[src/rtl/int_controller.sv]
// Interrupt request controller: synchronised edge capture, MASK/PEND registers, INT/inta handshake.
// Define PRIORITY_ROTATE_EN for round-robin source priority; default is fixed lowest-index-first.
module int_controller #(
    parameter int          NUM_SRC  = 8,
    parameter logic [7:0]  VEC_BASE = 8'h10
) (
    input  logic               clk,
    input  logic               reset,
    input  logic [NUM_SRC-1:0] irq,
    input  logic               cs,
    input  logic               wr,
    input  logic               addr,
    input  logic [7:0]         wdata,
    output logic [7:0]         rdata,
    output logic               INT,
    input  logic               inta,
    output logic [7:0]         vector
);

    localparam int IW = (NUM_SRC > 1) ? $clog2(NUM_SRC) : 1;

    typedef enum logic [1:0] {
        IDLE,
        REQ,
        ACK
    } state_t;

    state_t             r_state;
    logic [NUM_SRC-1:0] r_sync1;
    logic [NUM_SRC-1:0] r_sync2;
    logic [NUM_SRC-1:0] r_sync3;
    logic [NUM_SRC-1:0] r_mask;
    logic [NUM_SRC-1:0] r_pend;
    logic               r_int;
    logic [7:0]         r_vector;
`ifdef PRIORITY_ROTATE_EN
    logic [IW-1:0]      r_last_k;
`endif

    logic [NUM_SRC-1:0] w_edge;
    logic [NUM_SRC-1:0] w_active;
    logic [NUM_SRC-1:0] w_pend_next;
    logic [IW-1:0]      w_win;
    logic               w_take;
    logic               w_mask_wr;
    logic               w_pend_wr;

    assign w_edge    = r_sync2 & ~r_sync3;
    assign w_active  = r_pend & r_mask;
    assign w_mask_wr = cs & wr & ~addr;
    assign w_pend_wr = cs & wr & addr;
    assign w_take    = (r_state == REQ) && (w_active != '0) && inta;

    assign INT    = r_int;
    assign vector = r_vector;

    always_ff @(posedge clk or negedge reset) begin
        if (!reset) begin
            r_sync1 <= '0;
            r_sync2 <= '0;
            r_sync3 <= '0;
        end else begin
            r_sync1 <= irq;
            r_sync2 <= r_sync1;
            r_sync3 <= r_sync2;
        end
    end

    // Scanning from the far end lets the nearest candidate overwrite earlier hits.
`ifdef PRIORITY_ROTATE_EN
    always_comb begin
        int idx;
        w_win = '0;
        idx   = 0;
        for (int j = NUM_SRC - 1; j >= 0; j--) begin
            idx = int'(r_last_k) + 1 + j;
            if (idx >= NUM_SRC) begin
                idx = idx - NUM_SRC;
            end
            if (w_active[IW'(idx)]) begin
                w_win = IW'(idx);
            end
        end
    end
`else
    always_comb begin
        w_win = '0;
        for (int i = NUM_SRC - 1; i >= 0; i--) begin
            if (w_active[IW'(i)]) begin
                w_win = IW'(i);
            end
        end
    end
`endif

    // A fresh edge is applied last so it survives both W1C and acknowledge clears.
    always_comb begin
        w_pend_next = r_pend;
        if (w_pend_wr) begin
            w_pend_next = w_pend_next & ~wdata[NUM_SRC-1:0];
        end
        if (w_take) begin
            w_pend_next[w_win] = 1'b0;
        end
        w_pend_next = w_pend_next | w_edge;
    end

    always_ff @(posedge clk or negedge reset) begin
        if (!reset) begin
            r_mask <= '0;
            r_pend <= '0;
        end else begin
            r_pend <= w_pend_next;
            if (w_mask_wr) begin
                r_mask <= wdata[NUM_SRC-1:0];
            end
        end
    end

    always_comb begin
        rdata = '0;
        if (addr) begin
            rdata[NUM_SRC-1:0] = r_pend;
        end else begin
            rdata[NUM_SRC-1:0] = r_mask;
        end
    end

    always_ff @(posedge clk or negedge reset) begin
        if (!reset) begin
            r_state  <= IDLE;
            r_int    <= 1'b0;
            r_vector <= 8'h00;
`ifdef PRIORITY_ROTATE_EN
            r_last_k <= IW'(NUM_SRC - 1);
`endif
        end else begin
            case (r_state)
                IDLE: begin
                    if (w_active != '0) begin
                        r_state <= REQ;
                        r_int   <= 1'b1;
                    end
                end
                REQ: begin
                    if (w_active == '0) begin
                        r_state <= IDLE;
                        r_int   <= 1'b0;
                    end else if (inta) begin
                        r_state  <= ACK;
                        r_int    <= 1'b0;
                        r_vector <= VEC_BASE + 8'(w_win);
`ifdef PRIORITY_ROTATE_EN
                        r_last_k <= w_win;
`endif
                    end
                end
                ACK: begin
                    if (!inta) begin
                        r_state  <= IDLE;
                        r_vector <= 8'h00;
                    end
                end
                default: begin
                    r_state  <= IDLE;
                    r_int    <= 1'b0;
                    r_vector <= 8'h00;
                end
            endcase
        end
    end

endmodule

[config.mk]
export PLATFORM = ihp-sg13g2
export DESIGN_NAME = int_controller
export DESIGN_NICKNAME = d
export VERILOG_FILES = /design/src/rtl/int_controller.sv
export SDC_FILE = /design/constraint.sdc
export NUM_CORES = 1
export LEC_CHECK = 0
export ABC_AREA = 1
export BUFFER_PORTS_ARGS = -buffer_cell sg13g2_buf_2
export CAP_MARGIN = 10
export CORE_UTILIZATION = 38
export CTS_BUF_LIST = sg13g2_buf_8 sg13g2_buf_16
export DETAILED_ROUTE_END_ITERATION = 12
export HOLD_SLACK_MARGIN = 0.03
export PLACE_DENSITY = 0.57
export REMOVE_ABC_BUFFERS = 1
export SLEW_MARGIN = 5
export SYNTH_ARGS = -nofsm -noshare
export SYNTH_HDL_FRONTEND = slang
export SYNTH_SLANG_ARGS = --single-unit
[constraint.sdc]
create_clock -name clk -period 1.91 [get_ports clk]
set_input_delay 0.382 -clock clk [delete_from_list [all_inputs] [get_ports clk]]
set_output_delay 0.382 -clock clk [all_outputs]
set_load 0.05 [all_outputs]
[ihp-sg13g2_excerpts/config.mk]
# Excerpt of ihp-sg13g2/config.mk
# A value set with ?= is a default, which the design's own settings replace.
export DONT_USE_CELLS += \
sg13g2_lgcp_1 \
sg13g2_sighold \
sg13g2_slgcp_1 \
sg13g2_dfrbp_2
export CORE_MARGIN ?= 17.5
export PLACE_DENSITY ?= 0.65
export MIN_ROUTING_LAYER    ?= Metal2
export MAX_ROUTING_LAYER    ?= Metal5
[ihp-sg13g2_excerpts/tech.lef]
# Excerpt of ihp-sg13g2/lef/sg13g2_tech.lef
LAYER Metal1
  TYPE ROUTING ;
  DIRECTION HORIZONTAL ;
  PITCH 0.42 ;
  WIDTH 0.16 ;
END Metal1
LAYER Metal2
  TYPE ROUTING ;
  DIRECTION VERTICAL ;
  PITCH 0.48 ;
  WIDTH 0.20 ;
END Metal2
LAYER Metal3
  TYPE ROUTING ;
  DIRECTION HORIZONTAL ;
  PITCH 0.42 ;
  WIDTH 0.20 ;
END Metal3
LAYER Metal4
  TYPE ROUTING ;
  DIRECTION VERTICAL ;
  PITCH 0.48 ;
  WIDTH 0.20 ;
END Metal4
LAYER Metal5
  TYPE ROUTING ;
  DIRECTION HORIZONTAL ;
  PITCH 0.42 ;
  WIDTH 0.20 ;
END Metal5
# Excerpt of ihp-sg13g2/lef/sg13g2_stdcell.lef
SITE CoreSite
  CLASS CORE ;
  SIZE 0.48 BY 3.78 ;
END CoreSite
[ihp-sg13g2_excerpts/setRC.tcl]
# Excerpt of ihp-sg13g2/setRC.tcl
# kohm/um and pF/um, for estimates until the routed wires are extracted.
set_layer_rc -layer Metal2 -resistance 2.53519E-03 -capacitance 1.69121E-04
set_layer_rc -layer Metal3 -resistance 1.54329E-03 -capacitance 1.82832E-04
set_layer_rc -layer Metal4 -resistance 6.31424E-04 -capacitance 1.66454E-04
set_layer_rc -layer Metal5 -resistance 6.84051E-04 -capacitance 8.57431E-05
set_wire_rc -signal -resistance 2.07259E-03 -capacitance 1.73072E-04
set_wire_rc -clock -resistance 2.48603E-03 -capacitance 1.44812E-04
[ihp-sg13g2_excerpts/cells.lib]
/* An excerpt, not the whole library; the values are those that the flow read. Cells: for some kinds
   of gate, the type with the most instances after synthesis of run 1. Some cells of the worst setup
   path after synthesis of run 1 are included. Delay tables are given for some arcs of that path,
   cut to the rows and columns near its slews and loads. Of an arc's conditions, only those that set
   its delay on the path are kept. Other cells, attributes and tables are omitted. */
/* ihp-sg13g2/lib/sg13g2_stdcell_typ_1p20V_25C.lib */
library (sg13g2_stdcell_typ_1p20V_25C) {
  delay_model : table_lookup;
  capacitive_load_unit (1,pf);
  leakage_power_unit : "1pW";
  time_unit : "1ns";
  voltage_unit : "1V";
  input_threshold_pct_fall : 50;
  input_threshold_pct_rise : 50;
  nom_temperature : 25;
  nom_voltage : 1.2;
  output_threshold_pct_fall : 50;
  output_threshold_pct_rise : 50;
  slew_lower_threshold_pct_fall : 20;
  slew_lower_threshold_pct_rise : 20;
  slew_upper_threshold_pct_fall : 80;
  slew_upper_threshold_pct_rise : 80;
  operating_conditions (sg13g2_stdcell_typ_1p20V_25C) {
    process : 1;
    temperature : 25;
    voltage : 1.2;
  }
  lu_table_template (TIMING_DELAY_7x7ds1) {
    variable_1 : input_net_transition;
    variable_2 : total_output_net_capacitance;
  }
  cell (sg13g2_a21oi_1) {
    area : 9.072;
    pin (Y) {
      direction : "output";
      function : "!((A1*A2)+B1)";
      timing () {
        related_pin : "B1";
        timing_sense : negative_unate;
        timing_type : combinational;
        when : "(A1 * !A2)";
        cell_rise (TIMING_DELAY_7x7ds1) {
          index_1 ("0.0186, 0.0966");
          index_2 ("0.039, 0.0648, 0.108");
          values ( \
            "0.26846, 0.41776, 0.667508", \
            "0.303945, 0.453705, 0.703854" \
          );
        }
      }
    }
    pin (A1) {
      direction : "input";
      capacitance : 0.00301392;
    }
    pin (A2) {
      direction : "input";
      capacitance : 0.00304949;
    }
    pin (B1) {
      direction : "input";
      capacitance : 0.00287829;
    }
  }
  cell (sg13g2_buf_1) {
    area : 7.2576;
    pin (X) {
      direction : "output";
      function : "A";
      timing () {
        related_pin : "A";
        timing_sense : positive_unate;
        timing_type : combinational;
        cell_rise (TIMING_DELAY_7x7ds1) {
          index_1 ("0.0186, 0.0966");
          index_2 ("0.0234, 0.039");
          values ( \
            "0.115315, 0.158891", \
            "0.149228, 0.192875" \
          );
        }
      }
    }
    pin (A) {
      direction : "input";
      capacitance : 0.00226339;
    }
  }
  cell (sg13g2_dfrbpq_1) {
    area : 48.9888;
    cell_leakage_power : 510.516;
    pin (Q) {
      direction : "output";
      function : "IQ";
    }
    pin (CLK) {
      direction : "input";
      capacitance : 0.00276968;
    }
    pin (D) {
      direction : "input";
      capacitance : 0.00141962;
    }
    pin (RESET_B) {
      direction : "input";
      capacitance : 0.00508666;
    }
    ff (IQ,IQN) {
      clear : "RESET_B'";
      clocked_on : "CLK";
      next_state : "D";
    }
  }
  cell (sg13g2_inv_1) {
    area : 5.4432;
    cell_leakage_power : 63.0032;
    pin (Y) {
      direction : "output";
      function : "!(A)";
    }
    pin (A) {
      direction : "input";
      capacitance : 0.00286745;
    }
  }
  cell (sg13g2_nand2_1) {
    area : 7.2576;
    cell_leakage_power : 81.2456;
    pin (Y) {
      direction : "output";
      function : "!(A*B)";
    }
    pin (A) {
      direction : "input";
      capacitance : 0.00288593;
    }
    pin (B) {
      direction : "input";
      capacitance : 0.00297812;
    }
  }
  cell (sg13g2_nor2_1) {
    area : 7.2576;
    pin (Y) {
      direction : "output";
      function : "!(A+B)";
      timing () {
        related_pin : "B";
        timing_sense : negative_unate;
        timing_type : combinational;
        cell_fall (TIMING_DELAY_7x7ds1) {
          index_1 ("0.0966, 0.174");
          index_2 ("0.001, 0.0234");
          values ( \
            "0.0431965, 0.119781", \
            "0.0545436, 0.154157" \
          );
        }
      }
    }
    pin (A) {
      direction : "input";
      capacitance : 0.00304068;
    }
    pin (B) {
      direction : "input";
      capacitance : 0.00291906;
    }
  }
}
; After elaboration in Yosys (flattened, before gate mapping)
; Index checks and enable logic that the tools add are counted.
[classes]
bitwise = 14
add_sub_neg = 1
n_eq_ne = 7
order_cmp = 2
mux = 22
n_reduce_logical = 9
[ops]
columns = operator, n
row1 = $mux W8, 6
row2 = $and A8 B8 Y8, 4
row3 = $not A8 Y8, 3
row4 = $pmux W8 S3, 1
row5 = $mux W2, 5
row6 = $mux W3, 3
row7 = $logic_not A8 Y1, 1
row8 = $ne A2 B2 Y1 const B, 4
row9 = $or A8 B8 Y8, 1
row10 = $reduce_bool A8 Y1, 1
row11 = $add A5 B3 Y6 const A, 1
row12 = $pmux W2 S3, 1
row13 = $reduce_and A3 Y1, 2
row14 = $lt A3 B4 Y1 const B, 1
row15 = $mux W1, 4
row16 = $reduce_and A4 Y1, 1
row17 = $and A1 B1 Y1, 3
row18 = $demux W1 S3, 1
row19 = $ge A3 B1 Y1 const B, 1
row20 = $logic_and A1 B1 Y1, 3
row21 = $ne A3 B2 Y1 const B, 1
row22 = $not A1 Y1, 3
row23 = $pmux W1 S3, 1
row24 = $eq A2 B1 Y1 const B, 1
row25 = 2 further kinds, 2
[word_totals]
out_inout_bits = 17
ff_bits = 51
inputBits = 22
wordCells = 63

; Depth between registers and ports, before layout
; Gate-level depths: netlist of run 1.
[logic_depth]
depth_word = 13
mapped_depth = 9
depth_no_buf = 9

; Worst setup path before layout of run 1
; OpenSTA, ideal clock, no wires.
[synth_path]
path_kind = input to output
start = input addr
end = output rdata[0]
path_stages = 3
path_slack_ns = 0.608
n_path_buf = 1
required_ns = 1.528
t_arrival_ns = 0.920
path_cell_list = buf_1 nor2_1 a21oi_1
[synth_via]
elab_chain_len = 1
[synth_rtl]
columns = item, line_no
row1 = "start, declared", 12  ; input logic addr,
row2 = $mux W8, 122  ; if (addr) begin
row3 = "end, declared", 14  ; output logic [7:0] rdata,
; Every way passes these cells.

; Final worst setup path of run 1
[layout_path]
start = input addr
end = output rdata[2]
; The elaborated chain is that of the path after synthesis.

; The excerpt's cells in the synthesized netlist of run 1
[synth_cell_usage]
columns = cell_type, n, total_area_um2
row1 = dfrbpq_1, 46, 2253.5
row2 = nand2_1, 31, 225.0
row3 = inv_1, 19, 103.4
row4 = a21oi_1, 11, 99.8
row5 = nor2_1, 7, 50.8
row6 = buf_1, 6, 43.5
row7 = types not in the excerpt (13), 51, 569.7
row8 = all cells, 171, 3345.7

; Worst setup path after synthesis of run 1, arc by arc
; OpenSTA, ideal clock, no wires.
[synth_path_start]
path_kind = input to output
port_arrival_ns = 0.3820
[synth_path_arcs]
columns = cell_type, arc, edges, input_slew_ns, load_pF, cell_delay_ns, out_arrival_ns
row1 = buf_1, A->X, rise->rise, 0.0000, 0.0346, 0.1384, 0.5204
row2 = nor2_1, B->Y, rise->fall, 0.1486, 0.0028, 0.0582, 0.5786
row3 = a21oi_1, B1->Y, fall->rise, 0.0399, 0.0500, 0.3418, 0.9204
[synth_capture]
t_arrival_ns = 0.9204
required_ns = 1.5280
path_slack_ns = 0.6076

==> metrics.csv, run 1 <==
stage,metric,value,unit
drt,DRT iter0 DRCs,38,
final_layout,n_diodes,0,
final_layout,"commonest cells after routing, fill and taps aside","dfrbpq_1, buf_2, nand2_1",
place,HPWL Detailed,3700,um
worst_setup_path,Crit Path Max Fanout,8,
drt,per-cell routed wire length,21.2,um
cts,"CTS clk-pin slew, worst paths",0.03,ns
worst_setup_path,Worst path top cell family by delay,buffers and inverters,
timing,"Hold Vio Cnt, Final",0,
pwr,sequential share of power,59.8,%
drt,Avg Vias per Cell,5.21,
place,dpl cells,211,
floorplanning,Core ar.,8450,um^2
flow_run,max-cap viol count,0,
worst_hold_path,Hold WC Path Type,flip-flop to flip-flop,
floorplanning,die width,129,um
final_layout,layout cell share with drive strength beyond 1,25.2,%
pwr,leakage,307,nW
cts,CTS Hold Buffers Added,0,
worst_setup_path,critical path class,primary input to output pin,
timing,RSZ-0062 raised after global routing,false,
worst_setup_path,Crit-path slowest cell,buf_1,
synth,Syn Area/Cell,19.6,um^2
timing,max-fanout violation count,0,
pwr,Combinational Power Share,17.6,%
place,dpl cell area,3690,um^2
worst_setup_path,"most used cell, CP",buf_2,
synth,"FF+latch count, synth",46,
timing,accumulated negative setup slack,0,ns
drt,final WL,4720,um
synth,Cell variety after synth,19,
pwr,clock network fraction of total power,22.6,%
worst_setup_path,crit path DAT,1.02,ns
floorplanning,I/O pin count,39,
drt,Vias,1156,
drt,Final ANT Viol Nets,0,
grt,GRT overflow,0,
drt,DRC,0,
timing,clock skew,0.00271,ns
final_layout,Final #Nets,244,
pwr,Pwr Density,646,nW/um^2
grt,first-pass GRT wire length,7660,um
timing,worst-margin pin slew,0.239,ns
drt,first drt pass iteration count,2,
final_layout,post-layout util,46.3,%
timing,Setup WS post-layout,0.505,ns
synth,"Seq/Total Area, Yosys",67.4,%
worst_setup_path,worst path bufs/invs,3,
floorplanning,tap cell count,0,
place,gp weighted congestion,0.475,
timing,fmax,0.712,GHz
grt,vias in the first global route,1307,
cts,# Post-CTS Setup Buffers,0,
pwr,net load switching power,0.576,mW
final_layout,Final Instance Count excl. Fillers,222,
pwr,Sw Ratio,22.8,%
grt,largest net degree at the start of global routing,9,
cts,clock tree root buffer cell,buf_8,
pwr,P_int,1.95,mW
timing,Worst slew margin,90.5,%
worst_setup_path,type of origin of the critical path,primary input,
grt,initial antenna violation count,0,
cts,deepest clock path buffer count,2,
synth,Mapped Area,3350,um^2
synth,yosys synthesis warning count,1,
cts,clock sink count,46,
cts,CTS tree,done,
floorplanning,row cnt,24,
timing,Final setup viols,0,
timing,fin crit share,73.5,%
timing,min cycle time layout,1.40,ns
final_layout,"commonest non-fill, non-tap cell in the layout",dfrbpq_1,
pwr,worst IR drop on VDD,3680,uV
worst_setup_path,worst-path cell chain,"buf_2, buf_1, nor2_1, a21oi_1, buf_2",
worst_setup_path,Crit path required time,1.53,ns
floorplanning,Die Area,16600,um^2
floorplanning,Die Y-Extent,129,um
timing,"Slew Viols, Final",0,
place,"worst slack, placed",0.488,ns
synth,Post-Synthesis Cells,171,
final_layout,FILL cells,498,
cts,Worst-Skew Late Latency,0.17,ns
worst_setup_path,CP Capture Type,output pin,
grt,Total GRT Usage,4.32,%
cts,H-tree Lvls,3,
cts,cts bufs inserted,9,
floorplanning,Starting Density,39.6,%
status,status,completed,
final_layout,Layout area overhead,16.9,%
cts,Resized cells post-CTS,0,
final_layout,final instance area,3910,um^2
place,Port Buffers,33,
worst_setup_path,"slowest stage delay, CP",0.19,ns
[cell usage after synthesis]
cell	n	share of area, %
nand3_1	6	1.6
inv_2	1	0.22
nand2_2	9	2.9
buf_4	1	0.43
inv_1	19	3.1
nand3b_1	1	0.38
buf_1	6	1.3
a21oi_1	11	3.0
nor3_1	1	0.27
o21ai_1	13	3.5
a22oi_1	1	0.32
mux2_1	8	4.3
nor2_1	7	1.5
tielo	1	0.22
dfrbpq_1	46	67
nor2_2	3	0.98
nand2_1	31	6.7
a21oi_2	1	0.43
nand2b_1	5	1.4
[logic make-up after synthesis]
| family | Yosys count | synth area share (%) |
|---|---|---|
| buffers and inverters | 27 | 5.04 |
| AOI/OAI and AO/OA | 26 | 7.27 |
| other | 1 | 0.217 |
| and+or+nand+nor | 63 | 15.8 |
| DFF | 46 | 67.4 |
| muxes | 8 | 4.34 |
[power groups by stage]
stage	Combinational, mW	Clock [mW]	Sequential, mW
6_report	0.444	0.572	1.51
5_1_grt	0.494	0.619	1.52
4_1_cts	0.451	0.588	1.51
3_5_place_dp	0.450	0	1.52
3_3_place_gp	0.448	0	1.52
2_1_floorplan	0.262	0	1.57
[cell type report]
cell class,count,area [um^2],area share (%)
tie cells,5,36.3,0.928
clock inverters,2,10.9,0.278
multi-input cells,97,916,23.4
inverters,20,111,2.83
repair buffers,43,372,9.51
clock buffers,9,212,5.43
flip-flops and latches,46,2250,57.6
[per-stage QoR]
step / power [mW] / hold WS, ns
6_report: 2.53 / 0.191
5_1_grt: 2.64 / 0.194
4_1_cts: 2.55 / 0.192
3_3_place_gp: 1.97 / 0.184
3_5_place_dp: 1.97 / 0.184
2_1_floorplan: 1.83 / 0.184
[worst paths after layout]
kind	startpoint	endpoint	slack, ns	depth (start not counted)
setup / recovery	addr	rdata[2]	0.51	5
hold / removal	r_sync1[2]$_DFF_PN0_	r_sync2[2]$_DFF_PN0_	0.19	0
setup reg to reg	r_mask[0]$_DFFE_PN0P_	vector[0]$_DFFE_PN0P_	1.07	9
hold reg to reg	r_sync1[2]$_DFF_PN0_	r_sync2[2]$_DFF_PN0_	0.19	0
max in group asynchronous	reset	r_pend[4]$_DFF_PN0_	0.98	3
min in group asynchronous	reset	r_sync2[1]$_DFF_PN0_	0.43	1
[sequential cells by signal, summed over array words and instances (netlist names)]
register,cells
r_mask,8
vector,3
r_sync1,8
r_pend,8
INT,1
r_sync2,8
r_state,2
r_sync3,8
[metal layers]
| layer | up-vias | track usage, % | wire length (um) |
|---|---|---|---|
| Metal2 | 479 | 10.3 | 2580 |
| Metal4 | 0 | 0 | 0 |
| Metal5 | - | 0 | 0 |
| Metal1 | 677 | - | - |
| Metal3 | 0 | 7.26 | 2140 |
(Power assumes the default switching activity.)
==> run 2, diff against run 1 <==
==> constraint.sdc (replaced) <==
create_clock -name clk -period 1.4 [get_ports clk]
set_input_delay 0.28 -clock clk [delete_from_list [all_inputs] [get_ports clk]]
set_output_delay 0.28 -clock clk [all_outputs]
set_load 0.05 [all_outputs]
==> run 2 against run 1 <==
Effect of this change: global-route usage is 0.050 points higher; sequential power is 36% higher; largest power group unchanged; hold slack hardly changed.
==> metrics.csv, run 2 (same netlist as run 1, synthesis figures left out) <==
stage,metric,value,unit
final_layout,"commonest non-fill, non-tap cell in the layout",dfrbpq_1,
timing,RSZ-0062 raised after global routing,false,
worst_setup_path,type of origin of the critical path,primary input,
cts,# Post-CTS Setup Buffers,0,
floorplanning,I/O pin count,39,
worst_setup_path,Worst Setup EP,rdata[2],
drt,Metal4 wire len,42,um
worst_setup_path,Worst R2R Path Depth,9,
grt,Total GRT Usage,4.37,%
cts,deepest clock path buffer count,2,
cts,Resized cells post-CTS,0,
timing,worst-margin pin slew,0.245,ns
drt,DRT iter0 DRCs,66,
floorplanning,tap cell count,0,
grt,initial antenna violation count,0,
status,status,completed,
drt,per-cell routed wire length,21.8,um
worst_setup_path,Crit path required time,1.12,ns
place,Port Buffers,33,
worst_setup_path,crit path DAT,0.84,ns
flow_run,max-cap viol count,0,
final_layout,n_diodes,0,
worst_setup_path,r2r setup slk,0.57,ns
floorplanning,Starting Density,39.6,%
cts,CTS tree,done,
floorplanning,row cnt,24,
drt,first drt pass iteration count,4,
pwr,Pwr Density,880,nW/um^2
worst_setup_path,Crit Path Max Fanout,8,
floorplanning,die width,129,um
cts,cts bufs inserted,9,
pwr,worst IR drop on VDD,7800,uV
place,gp weighted congestion,0.490,
timing,fmax,0.894,GHz
grt,first-pass GRT wire length,7640,um
final_layout,Layout area overhead,17.1,%
cts,clock tree root buffer cell,buf_8,
timing,fin crit share,79.9,%
timing,accumulated negative setup slack,0,ns
timing,clock skew,0.00201,ns
timing,"Hold Vio Cnt, Final",0,
worst_setup_path,reg2reg end,vector[1]$_DFFE_PN0P_,
drt,DRC,0,
drt,Avg Vias per Cell,5.38,
worst_hold_path,Hold WC Path Type,flip-flop to flip-flop,
timing,Final setup viols,0,
worst_setup_path,reg2reg start,r_mask[0]$_DFFE_PN0P_,
final_layout,Final #Nets,243,
pwr,total power,3.45,mW
timing,Worst slew margin,90.2,%
cts,H-tree Lvls,3,
worst_setup_path,critical path class,primary input to output pin,
drt,routed wl Metal3,2180,um
final_layout,layout cell share with drive strength beyond 1,27.6,%
grt,largest net degree at the start of global routing,9,
drt,Metal2 WL,2590,um
cts,CTS Hold Buffers Added,0,
floorplanning,Core ar.,8450,um^2
cts,"CTS clk-pin slew, worst paths",0.03,ns
place,HPWL Detailed,3800,um
grt,GRT overflow,0,
drt,final WL,4820,um
cts,Worst-Skew Late Latency,0.17,ns
drt,Final ANT Viol Nets,0,
timing,"Slew Viols, Final",0,
drt,Vias,1188,
cts,clock sink count,46,
floorplanning,Die Y-Extent,129,um
timing,min cycle time layout,1.12,ns
grt,vias in the first global route,1278,
pwr,leakage,306,nW
final_layout,"commonest cells after routing, fill and taps aside","dfrbpq_1, buf_2, nand2_1",
floorplanning,Die Area,16600,um^2
timing,max-fanout violation count,0,
worst_setup_path,crit path launch,addr,
final_layout,post-layout util,46.4,%
worst_setup_path,CP Capture Type,output pin,
run 2: cell count changes in the layout (fill, tap and decap cells not counted), sizes merged:
cell | before | now
buf | 52 | 51
run 2: how the worst min path moves through the flow:
stage / from / end / slack, ns / cells after the start
floorplan: r_sync1[0]$_DFF_PN0_ / r_sync2[0]$_DFF_PN0_ / 0.18 / 0
global placement: r_sync1[3]$_DFF_PN0_ / r_sync2[3]$_DFF_PN0_ / 0.18 / 0
detailed placement: r_sync1[3]$_DFF_PN0_ / r_sync2[3]$_DFF_PN0_ / 0.18 / 0
CTS: irq[5] / r_sync1[5]$_DFF_PN0_ / 0.18 / 1
global route: irq[6] / r_sync1[6]$_DFF_PN0_ / 0.18 / 1
finish: r_sync1[3]$_DFF_PN0_ / r_sync2[3]$_DFF_PN0_ / 0.19 / 0
run 2: critical path, cell delays in order:
cell and delay (ns):
buf_2 0.11, buf_2 0.15, nor2_1 0.05, a21oi_1 0.08
buf_2 0.17
run 2: metrics by stage:
step           area (um^2)  instances  worst slack (ns)  hold slack, ns
6_report              3920        221             0.281           0.192
4_1_cts               3920        221             0.266           0.185
5_1_grt               3920        221             0.193           0.180
3_5_place_dp          3700        210             0.269           0.184
2_1_floorplan         3320        168             0.465           0.184
3_3_place_gp          3700        210             0.255           0.184
run 2: layout make-up:
type	instances	area [um^2]
Clock buffer	9	212
Clock inverter	2	10.9
Fill cell	498	4530
Inverter	20	111
Multi-Input combinational cell	97	916
Sequential cell	46	2250
Tie cell	5	36.3
Timing Repair Buffer	42	379
run 2: per-layer routing:
metal / global-route usage (%) / part of all wire, %
Metal2: 10.5 / 54
Metal5: 0 / 0
Metal4: 0 / 0.87
Metal3: 7.35 / 45
run 2: power breakdown:
part | switching (mW) | total (mW) | internal (mW)
Clock | 0.302 | 0.778 | 0.476
Sequential | 0.0706 | 2.06 | 1.99
Combinational | 0.410 | 0.609 | 0.199
Total | 0.783 | 3.45 | 2.66
==> run 3, diff against run 2 <==
--- a/config.mk
+++ b/config.mk
@@ -12,7 +12,7 @@
 export CTS_BUF_LIST = sg13g2_buf_8 sg13g2_buf_16
 export DETAILED_ROUTE_END_ITERATION = 12
 export HOLD_SLACK_MARGIN = 0.03
-export PLACE_DENSITY = 0.57
+export PLACE_DENSITY = 0.59
 export REMOVE_ABC_BUFFERS = 1
 export SLEW_MARGIN = 5
 export SYNTH_ARGS = -nofsm -noshare
==> constraint.sdc (replaced) <==
create_clock -name clk -period 1 [get_ports clk]
set_input_delay 0.2 -clock clk [delete_from_list [all_inputs] [get_ports clk]]
set_output_delay 0.2 -clock clk [all_outputs]
set_load 0.05 [all_outputs]
==> run 3 against run 2 <==
Effect of this change: sequential cell count unchanged; routed wire length is essentially flat; sequential power rose by 40%; register-to-register slack worse by 0.41 ns; global-route usage fell by 0.11 points; final cell count rose by 1.8%; utilization grew 0.45 points.
==> metrics.csv, run 3 (same netlist as run 1, synthesis figures left out) <==
stage,metric,value,unit
cts,clock tree root buffer cell,buf_8,
grt,largest net degree at the start of global routing,9,
worst_setup_path,critical path class,primary input to output pin,
cts,"CTS clk-pin slew, worst paths",0.03,ns
worst_setup_path,crit path DAT,0.73,ns
timing,Final setup viols,0,
final_layout,FILL cells,497,
final_layout,n_diodes,0,
pwr,net load switching power,1.10,mW
status,status,completed,
drt,Final ANT Viol Nets,0,
place,"worst slack, placed",0.0790,ns
cts,H-tree Lvls,3,
grt,Total GRT Usage,4.26,%
drt,DRT iter0 DRCs,44,
floorplanning,die width,129,um
pwr,total power,4.84,mW
grt,vias in the first global route,1269,
pwr,Sw Ratio,22.8,%
cts,CTS tree,done,
worst_hold_path,Hold WC Path Type,primary input to flip-flop,
final_layout,Final #Nets,247,
drt,Vias,1185,
timing,max-fanout violation count,0,
place,gp weighted congestion,0.480,
timing,accumulated negative setup slack,0,ns
timing,clock skew,0.00280,ns
floorplanning,Die Y-Extent,129,um
pwr,worst IR drop on VDD,7420,uV
timing,RSZ-0062 raised after global routing,false,
timing,fmax,1.08,GHz
place,HPWL Detailed,3770,um
floorplanning,Core ar.,8450,um^2
floorplanning,Die Area,16600,um^2
timing,min cycle time layout,0.926,ns
cts,Worst-Skew Late Latency,0.17,ns
floorplanning,Starting Density,39.6,%
worst_setup_path,Crit path required time,0.80,ns
floorplanning,I/O pin count,39,
worst_setup_path,type of origin of the critical path,primary input,
drt,routed wl Metal3,2030,um
drt,first drt pass iteration count,4,
cts,Resized cells post-CTS,0,
drt,Metal4 wire len,38,um
cts,deepest clock path buffer count,2,
final_layout,Layout area overhead,18.3,%
final_layout,"commonest cells after routing, fill and taps aside","dfrbpq_1, buf_2, nand2_1",
pwr,clock network fraction of total power,22.6,%
pwr,leakage,303,nW
drt,per-cell routed wire length,21.4,um
cts,clock sink count,46,
pwr,P_int,3.73,mW
pwr,Combinational Power Share,17.7,%
grt,GRT overflow,0,
cts,cts bufs inserted,9,
timing,"Slew Viols, Final",0,
grt,first-pass GRT wire length,7520,um
floorplanning,row cnt,24,
cts,CTS Hold Buffers Added,0,
floorplanning,tap cell count,0,
worst_setup_path,Crit Path Max Fanout,8,
final_layout,"commonest non-fill, non-tap cell in the layout",dfrbpq_1,
flow_run,max-cap viol count,0,
drt,DRC,0,
timing,Setup WS post-layout,0.0742,ns
drt,Avg Vias per Cell,5.27,
timing,fin crit share,92.6,%
pwr,sequential share of power,59.6,%
pwr,Pwr Density,1220,nW/um^2
cts,# Post-CTS Setup Buffers,0,
drt,final WL,4810,um
worst_setup_path,CP Capture Type,output pin,
place,Port Buffers,33,
grt,initial antenna violation count,0,
timing,worst-margin pin slew,0.227,ns
timing,"Hold Vio Cnt, Final",0,
timing,Worst slew margin,91.0,%
final_layout,layout cell share with drive strength beyond 1,27.1,%
drt,Metal2 WL,2740,um
[run 3: area by class of cell]
| class | count | area (um^2) | area share (%) |
|---|---|---|---|
| Multi-Input combinational cell | 97 | 916 | 23.2 |
| Tie cell | 5 | 36.3 | 0.917 |
| Sequential cell | 46 | 2250 | 56.9 |
| Clock buffer | 9 | 212 | 5.36 |
| Clock inverter | 2 | 10.9 | 0.275 |
| Inverter | 20 | 111 | 2.80 |
| Timing Repair Buffer | 46 | 417 | 10.5 |
[run 3: path summary, 6_finish.rpt]
| kind | slack, ns | cells past startpoint | to | startpoint |
|---|---|---|---|---|
| worst min-delay path | 0.12 | 1 | r_sync1[3]$_DFF_PN0_ | irq[3] |
| worst min register to register | 0.19 | 0 | r_sync2[1]$_DFF_PN0_ | r_sync1[1]$_DFF_PN0_ |
| worst max register to register | 0.16 | 9 | vector[0]$_DFFE_PN0P_ | r_mask[0]$_DFFE_PN0P_ |
| worst max-delay path | 0.07 | 5 | rdata[2] | addr |
| min in group asynchronous | 0.26 | 1 | r_sync2[7]$_DFF_PN0_ | reset |
| max in group asynchronous | 0.44 | 2 | r_mask[4]$_DFFE_PN0P_ | reset |
[run 3: per-layer routing]
metal / global-route usage, % / share of wire [%] / vias to the layer above
Metal1: - / - / 680
Metal2: 10.9 / 57 / 497
Metal3: 6.64 / 42 / 8
Metal4: 0 / 0.79 / 0
Metal5: 0 / 0 / -
[run 3: power by group through the flow]
stage / Combinational, mW / Clock, mW / Sequential, mW
after floorplan: 0.499 / 0 / 3.01
after global placement: 0.862 / 0 / 2.90
after detailed placement: 0.867 / 0 / 2.91
after CTS: 0.869 / 1.14 / 2.89
after global routing: 0.942 / 1.21 / 2.91
final: 0.858 / 1.10 / 2.89
[run 3: through the flow]
step | util (%) | std cells | hold WS, ns | cell area (um^2)
2_1_floorplan | - | 168 | 0.184 | 3320
3_3_place_gp | 44.2 | 214 | 0.184 | 3730
3_5_place_dp | 44.2 | 214 | 0.184 | 3730
4_1_cts | 46.8 | 225 | 0.106 | 3960
5_1_grt | 46.8 | 225 | 0.0991 | 3960
6_report | 46.8 | 225 | 0.116 | 3960
[run 3: critical path, cell delays in order]
cell,delay [ns]
buf_2,0.12
buf_2,0.14
nor2_1,0.04
a21oi_1,0.07
buf_2,0.16
